**src/rtl/sha_nonce_feeder.sv**
```systemverilog
// Nonce sweeper and digest checker for the sha256 core: issues one block per cycle, compares returned digests against target, queues hit nonces.
// Outputs registered (first block the cycle after start); hit FIFO drops on full and raises a sticky overflow.
module sha_nonce_feeder #(
    parameter int HIT_DEPTH = 4,
    parameter int OUT_W     = 8
) (
    input  logic         CLK,
    input  logic         RST,
    input  logic         start,
    input  logic         stop,
    input  logic [31:0]  nonce_start,
    input  logic [31:0]  nonce_end,
    input  logic [95:0]  work_data,
    input  logic [255:0] target,
    output logic         write_en,
    output logic [255:0] block_out,
    input  logic [255:0] digest_in,
    input  logic         digest_valid,
    output logic         hit_valid,
    output logic [31:0]  hit_nonce,
    input  logic         hit_ready,
    output logic         busy,
    output logic         done,
    output logic         overflow
);

    localparam int AW = $clog2(HIT_DEPTH);
    localparam logic [127:0] PAD = 128'h80000000_00000000_00000000_00000000;

    typedef enum logic [1:0] {S_IDLE, S_ISSUE, S_DRAIN, S_DONE} state_t;

    state_t state;
    state_t state_nxt;

    logic [31:0]      end_q;
    logic [31:0]      cur_nonce;
    logic [31:0]      res_nonce;
    logic [95:0]      work_q;
    logic [255:0]     target_q;
    logic [OUT_W-1:0] outstanding;

    logic [31:0]      fifo_mem [HIT_DEPTH];
    logic [AW-1:0]    wr_ptr;
    logic [AW-1:0]    rd_ptr;
    logic [AW:0]      fifo_cnt;

    logic dig_take;
    logic hit;
    logic pop;
    logic fifo_full;
    logic push_ok;

    // Digests beyond what was issued are stray and must not advance res_nonce.
    assign dig_take  = digest_valid && (outstanding != '0) && (state != S_IDLE);
    assign hit       = dig_take && (digest_in <= target_q);
    assign pop       = (fifo_cnt != '0) && hit_ready;
    assign fifo_full = (fifo_cnt == (AW+1)'(HIT_DEPTH));
    assign push_ok   = hit && (!fifo_full || pop);

    assign hit_valid = (fifo_cnt != '0);
    assign hit_nonce = fifo_mem[rd_ptr];

    // cur_nonce is the nonce on block_out this cycle; the FSM decides whether another follows.
    always_comb begin
        state_nxt = state;
        case (state)
            S_IDLE:  if (start) state_nxt = S_ISSUE;
            S_ISSUE: if (stop || (cur_nonce == end_q)) state_nxt = S_DRAIN;
            S_DRAIN: if (outstanding == '0) state_nxt = S_DONE;
            S_DONE:  state_nxt = S_IDLE;
            default: state_nxt = S_IDLE;
        endcase
    end

    always_ff @(posedge CLK or posedge RST) begin
        if (RST) state <= S_IDLE;
        else     state <= state_nxt;
    end

    always_ff @(posedge CLK or posedge RST) begin
        if (RST) begin
            write_en    <= 1'b0;
            block_out   <= '0;
            busy        <= 1'b0;
            done        <= 1'b0;
            overflow    <= 1'b0;
            end_q       <= '0;
            cur_nonce   <= '0;
            res_nonce   <= '0;
            work_q      <= '0;
            target_q    <= '0;
            outstanding <= '0;
            wr_ptr      <= '0;
            rd_ptr      <= '0;
            fifo_cnt    <= '0;
        end else begin
            busy <= (state_nxt != S_IDLE);
            done <= (state_nxt == S_DONE);

            case ({write_en, dig_take})
                2'b10:   outstanding <= outstanding + OUT_W'(1);
                2'b01:   outstanding <= outstanding - OUT_W'(1);
                default: outstanding <= outstanding;
            endcase

            if (dig_take) res_nonce <= res_nonce + 32'd1;

            if (push_ok) wr_ptr <= wr_ptr + AW'(1);
            if (pop)     rd_ptr <= rd_ptr + AW'(1);
            if (push_ok && !pop)      fifo_cnt <= fifo_cnt + (AW+1)'(1);
            else if (pop && !push_ok) fifo_cnt <= fifo_cnt - (AW+1)'(1);
            if (hit && !push_ok) overflow <= 1'b1;

            if (state == S_IDLE && start) begin
                end_q     <= nonce_end;
                work_q    <= work_data;
                target_q  <= target;
                cur_nonce <= nonce_start;
                res_nonce <= nonce_start;
                write_en  <= 1'b1;
                block_out <= {work_data, nonce_start, PAD};
                overflow  <= 1'b0;
            end else if (state == S_ISSUE) begin
                if (state_nxt == S_ISSUE) begin
                    cur_nonce <= cur_nonce + 32'd1;
                    write_en  <= 1'b1;
                    block_out <= {work_q, cur_nonce + 32'd1, PAD};
                end else begin
                    write_en  <= 1'b0;
                end
            end
        end
    end

    // Storage needs no reset: fifo_cnt alone defines which entries are live.
    always_ff @(posedge CLK) begin
        if (push_ok) fifo_mem[wr_ptr] <= res_nonce;
    end

endmodule
```
**config.mk**
```make
export PLATFORM = asap7
export DESIGN_NAME = sha_nonce_feeder
export DESIGN_NICKNAME = d
export VERILOG_FILES = /design/src/rtl/sha_nonce_feeder.sv
export SDC_FILE = /design/constraint.sdc
export NUM_CORES = 2
export LEC_CHECK = 0
export BUFFER_PORTS_ARGS = -buffer_cell BUFx2_ASAP7_75t_R
export CAP_MARGIN = 20
export CORE_AREA = 1 1 32.2 32.4
export CORNER = WC
export CTS_BUF_LIST = BUFx8_ASAP7_75t_R
export DETAILED_ROUTE_END_ITERATION = 6
export DIE_AREA = 0 0 33.2 33.4
export GPL_ROUTABILITY_DRIVEN = 0
export MAX_ROUTING_LAYER = M5
export PLACE_DENSITY = 0.83
export RECOVER_POWER = 100
export SLEW_MARGIN = 20
export SYNTH_ARGS = -nofsm -noshare
export SYNTH_HDL_FRONTEND = slang
export SYNTH_SLANG_ARGS = --single-unit
```
**constraint.sdc**
```tcl
# times in ps, capacitances in fF
create_clock -name CLK -period 6270 [get_ports CLK]
set_input_delay 313.5 -clock CLK [delete_from_list [all_inputs] [get_ports CLK]]
set_output_delay 313.5 -clock CLK [all_outputs]
set_load 1 [all_outputs]
```
# Word level (Yosys, flattened, before mapping)

Memory sizes are Yosys's and may differ from the RTL's.
Index checks and enable logic that the tools add are counted.

Flip-flop bits (word level): 725
Memory bits (writable): 128
Bits of input ports: 678
Output and inout port bits: 293
Logic and storage cells: 83
Memories kept: 1

Memory list:

| name     | words | bits a word | rd ports | clocked after Yosys merged registers in | wr ports | RTL line | text |
|---|---|---|---|---|---|---|---|
| fifo_mem | 4     | 32          | 1        | 0                                       | 1        | 42       | `logic [31:0] fifo_mem [HIT_DEPTH];` |

$add $sub $neg: 8
Magnitude comparators: 1
Equal/unequal tests: 9
Muxes and demuxes: 22
Reduce and logical (&&, ||, !) cells: 27

Operator list:

| kind                                                                   | number |
|---|---|
| 256-bit 2-to-1 mux                                                     | 3 |
| 256-bit <= comparator                                                  | 1 |
| 32-bit 2-to-1 mux                                                      | 5 |
| 32-bit by 1-bit adder with 32-bit output (second input constant)       | 2 |
| 32-bit equality test                                                   | 1 |
| 8-bit one-hot mux with 2 select lines                                  | 1 |
| 2-bit nonzero test                                                     | 8 |
| 1-bit logical AND                                                      | 9 |
| 8-bit by 1-bit adder with 8-bit output (second input constant)         | 1 |
| 2-bit equality test (second input constant)                            | 4 |
| 8-bit zero test                                                        | 1 |
| 2-bit one-hot mux with 4 select lines                                  | 1 |
| 8-bit nonzero test                                                     | 1 |
| 8-bit by 1-bit subtractor with 8-bit output (second input constant)    | 1 |
| 1-bit 2-to-1 mux                                                       | 7 |
| 2-bit by 1-bit equality test with 1-bit output (second input constant) | 3 |
| 2-bit 2-to-1 mux                                                       | 3 |
| 3-bit 2-to-1 mux                                                       | 2 |
| 2-bit by 1-bit adder with 2-bit output (second input constant)         | 2 |
| 3-bit by 1-bit adder with 3-bit output (second input constant)         | 1 |
| 3-bit equality test (second input constant)                            | 1 |
| 1-bit zero test                                                        | 3 |
| 3-bit nonzero test                                                     | 1 |
| 3-bit by 1-bit subtractor with 3-bit output (second input constant)    | 1 |
| 3 further kinds                                                        | 4 |

# Longest topological paths before layout

Word-level depth: 9
Mapped depth: 16
Mapped depth without buffers: 16

# Least setup slack after synthesis

Ideal clock, no wire load.

Path kind: input to register
Start point: in digest_valid
End point: reg outstanding[7]
Data arrival time: 925.6 ps
Path slack: 5,310.2 ps
Cell stages on the path: 15
Buffers on the path: 0
Cells stage by stage: INVx1 -> NOR3x1 -> NAND2x1 -> INVx1 -> FAx1 -> INVx1 -> FAx1 -> OA21x2 -> OA21x2 -> FAx1 -> INVx1 -> FAx1 -> OR3x1 -> OAI21x1 -> XNOR2x2

Word-level cells in the longest chain between the ends: 4
Elaborated cells on any way between the ends: 6
Classes of those cells: eq/ne (2); mux (1); reduce/logical (3)

Ends and longest elaborated chain:

| what                                                                                         | RTL line | text |
|---|---|---|
| start: declaration                                                                           | 18       | `input logic digest_valid,` |
| 1-bit logical AND * (2 in a row)                                                             | 54       | `assign dig_take = digest_valid && (outstanding != '0) && (state != S_IDLE);` |
| 2-bit by 1-bit equality test with 1-bit output / 2-bit equality test (equally long branches) | 100      | `case ({write_en, dig_take})` |
| 8-bit one-hot mux with 2 select lines / 2-bit nonzero test (equally long branches)           | --       |  |
| end signal: assignment                                                                       | 101      | `2'b10: outstanding <= outstanding + OUT_W'(1);` |
| end signal: assignment                                                                       | 102      | `2'b01: outstanding <= outstanding - OUT_W'(1);` |
| end signal: assignment                                                                       | 103      | `default: outstanding <= outstanding;` |
| end: declaration                                                                             | 40       | `logic [OUT_W-1:0] outstanding;` |

Mark *: on every way between the ends. The rest lies on a longest branch, timed or not.
A chain may end at the register's enable or synchronous reset.

==> flow_summary.json <==
{
  "cts-resized-gates": 0,
  "vias": 40020,
  "crit_path_end_kind": "asynchronous set/reset pin",
  "dp_slack_ps": 5043,
  "drive_gt1_share_pct": 41.2,
  "num-fill-cells": 4926,
  "htreeDepth": 3,
  "synthCells": 3720,
  "netlist_area_um2": 546,
  "die_area_mm2": 0.00111,
  "crit_slowest_cell": "BUFx2",
  "min_period_ps": 1650,
  "cts_setup_buffers": 0,
  "drv_cap": 1,
  "first_global_vias": 36538,
  "outcome": "complete, but fails checks",
  "power_switching_w": 0.000199,
  "avgSynthCellArea_um2": 0.147,
  "cts_hold_buf": 0,
  "intPower_w": 0.000382,
  "ys_ff_latch": 694,
  "cts_buffer_depth": 3,
  "syn2layout_area_growth_pct": 18.5,
  "hold_violations": 0,
  "wirelength_um": 14300,
  "slew_headroom_pct": -136,
  "setup_ws_ps": 4620,
  "die_w_um": 33.2,
  "track_usage_pct": 19.5,
  "max_slew.worst_pin.slew_ps": 754,
  "wl_m4_um": 2370,
  "die_h_um": 33.4,
  "clkPwrFrac_pct": 14.2,
  "start_util_pct": 56.0,
  "pwr_density_cell_mw_per_mm2": 906,
  "timing.fmax_ghz": 0.606,
  "cts.sinks": 694,
  "drc": 0,
  "m3RoutedLength_um": 6400,
  "path_class": "in2async",
  "hp-class": "reg2reg",
  "p_leak_nw": 6050,
  "crit_top_cell": "BUFx2",
  "synth_async_sr_flop_share_pct": 81.6,
  "swShare_pct": 33.9,
  "drtPass1Iterations": 5,
  "diodes": 0,
  "grt_max_degree": 101,
  "ys_warn_count": 1,
  "violations": "max-capacitance violations, max-slew violations",
  "cts-buffers-inserted": 86,
  "drt-wirelength-per-cell_um": 2.63,
  "fin_nets": 5761,
  "root_buffer": "BUFx8",
  "post-dp-hpwl_um": 11300,
  "setup_viol": 0,
  "critPathArrivalTime_ps": 1807,
  "drv_slew": 944,
  "grt_pass1_wl_um": 20800,
  "fin_util_pct": 66.4,
  "seq_area_frac_synth_pct": 46.1,
  "ys_types": 44,
  "multiInputGateArea_um2": 260,
  "core_area_um2": 976,
  "crit_chain": "BUFx2 -> INVx1 -> BUFx2 -> BUFx2 -> BUFx2 -> BUFx4 -> BUFx2 -> BUFx2",
  "regArea_um2": 252,
  "hold_ws_ps": 81.4,
  "power_w": 0.000587,
  "skew_ps": 13.3,
  "rsz0062_at_grt": "no",
  "final_common_cell": "BUFx2",
  "grt_overflow_total": 0,
  "fin_crit_sh_pct": 26.3,
  "num_rows": 116,
  "worst_ep_required_time_ps": 6427,
  "mostFrequentLayoutCells": "887 x BUFx2, 566 x DFFASRHQNx1, 566 x TIEHIx1",
  "portBuffers": 843,
  "clkTransAtPathRegs_ps": 22,
  "startpoint_type": "input port",
  "synth_top_flop_cell": "DFFASRHQNx1",
  "ant_nets": 0,
  "path_max_fanout": 85,
  "cpPeakStageDelay_ps": 356,
  "ioPinCount": 971,
  "final.setup.tns_ps": 0,
  "power.share.sequential_pct": 40.6,
  "ir_drop_mv": 0.407,
  "cts_tree": "done",
  "wirelength_m2_um": 4360,
  "routed_via_density": 7.37,
  "dr.first_iter.drc_count": 825,
  "clk_latency_ps": 141,
  "combPwrFrac_pct": 45.2
}
## path summary, 6_finish.rpt
check | startpoint | endpoint | slack, ps | depth (start not counted)
worst max-delay path | RST | end_q[30] | 4620 | 8
worst min-delay path | fifo_mem[2][16] | fifo_mem[2][16] | 81 | 1
worst max register to register | state[1] | block_out[192] | 4789 | 8
worst min register to register | fifo_mem[2][16] | fifo_mem[2][16] | 81 | 1
max in group CLK | start | block_out[192] | 4750 | 8
min in group asynchronous | RST | target_q[215] | 381 | 2
## metrics by stage
stage	cells	area (um^2)
after floorplan	4411	577
after global routing	5433	648
after global placement	5267	626
after detailed placement	5267	626
final	5433	648
after CTS	5418	648
## metal layers
| metal | global-route usage, % | up-vias | share of wire, % |
|---|---|---|---|
| M1 | - | 14451 | - |
| M2 | 31.4 | 21417 | 30 |
| M3 | 27.8 | 3268 | 45 |
| M4 | 8.21 | 884 | 17 |
| M5 | 7.27 | 0 | 8.1 |
| M6 | - | 0 | 0 |
| M7 | - | - | 0 |
## cell usage after synthesis (3+ instances only)
| cell | count | area (um^2) |
|---|---|---|
| DFFASRHQNx1 | 566 | 215 |
| NAND2x1 | 516 | 45.1 |
| OA21x2 | 483 | 49.3 |
| BUFx2 | 297 | 21.7 |
| AO21x1 | 267 | 23.4 |
| INVx1 | 230 | 10.1 |
| NOR2x1 | 182 | 15.9 |
| XOR2x2 | 174 | 27.9 |
| AND2x2 | 158 | 13.8 |
| DFFHQNx1 | 128 | 37.3 |
| OA211x2 | 127 | 14.8 |
| AOI21x1 | 76 | 8.86 |
| XNOR2x2 | 72 | 11.5 |
| AND4x1 | 62 | 6.33 |
| AO22x1 | 58 | 7.61 |
| OR2x2 | 49 | 4.29 |
| AND3x1 | 41 | 3.59 |
| OR3x1 | 40 | 3.50 |
| AO221x1 | 32 | 4.67 |
| MAJx2 | 26 | 3.41 |
| AND5x1 | 23 | 2.68 |
| OR4x1 | 22 | 2.25 |
| AOI22x1 | 14 | 2.04 |
| OAI21x1 | 13 | 1.52 |
| BUFx3 | 8 | 0.700 |
| AOI211x1 | 7 | 1.22 |
| OR5x1 | 7 | 0.816 |
| BUFx12f | 6 | 1.57 |
| NOR3x1 | 5 | 0.802 |
| OA22x2 | 5 | 0.729 |
| AND4x2 | 4 | 0.467 |
| FAx1 | 4 | 0.816 |
| AND5x2 | 3 | 0.875 |
| AO211x2 | 3 | 0.700 |
## state kept, by name, indices dropped and copies added, names as in the netlist
| register | flops |
|---|---|
| block_out | 98 |
| busy | 1 |
| cur_nonce | 31 |
| done | 1 |
| end_q | 32 |
| fifo_cnt | 3 |
| fifo_mem | 128 |
| outstanding | 8 |
| overflow | 1 |
| rd_ptr | 2 |
| res_nonce | 32 |
| state | 2 |
| target_q | 256 |
| work_q | 96 |
| wr_ptr | 2 |
| write_en | 1 |
## worst max-delay path, delay by kind of cell
kind                   cells  cell delay (ps)
buffers and inverters      8             1428
## power groups by stage
| stage | combinational (W) | clock, W | sequential [W] |
|---|---|---|---|
| 4_1_cts | 0.000262 | 0.0000836 | 0.000237 |
| 3_5_place_dp | 0.000261 | 0 | 0.000239 |
| 5_1_grt | 0.000277 | 0.0000874 | 0.000241 |
| 3_3_place_gp | 0.000257 | 0 | 0.000239 |
| 6_report | 0.000265 | 0.0000835 | 0.000238 |
| 2_1_floorplan | 0.000225 | 0 | 0.000233 |
## layout make-up
cell class | count | area share [%]
multi-input combinational | 2481 | 40.1
tap | 291 | 1.31
timing repair buffer | 893 | 10.1
clock inverter | 47 | 0.518
sequential | 694 | 38.9
inverter | 230 | 1.55
tie | 693 | 4.68
clock buffer | 104 | 2.81
## logic make-up (layout without fill, tap and decap cells)
| kind of cell | Yosys count | count (layout) | share of synthesized area, % |
|---|---|---|---|
| AOI/OAI and AO/OA | 1088 | 1088 | 21.1 |
| xor gates and xnor gates | 248 | 248 | 7.28 |
| adders and majority gates | 30 | 30 | 0.774 |
| buffers and inverters | 543 | 1274 | 6.27 |
| DFF | 694 | 694 | 46.1 |
| other | 2 | 693 | 0.0160 |
| and+or+nand+nor | 1115 | 1115 | 18.5 |
Power figures use the tool's default switching activity.
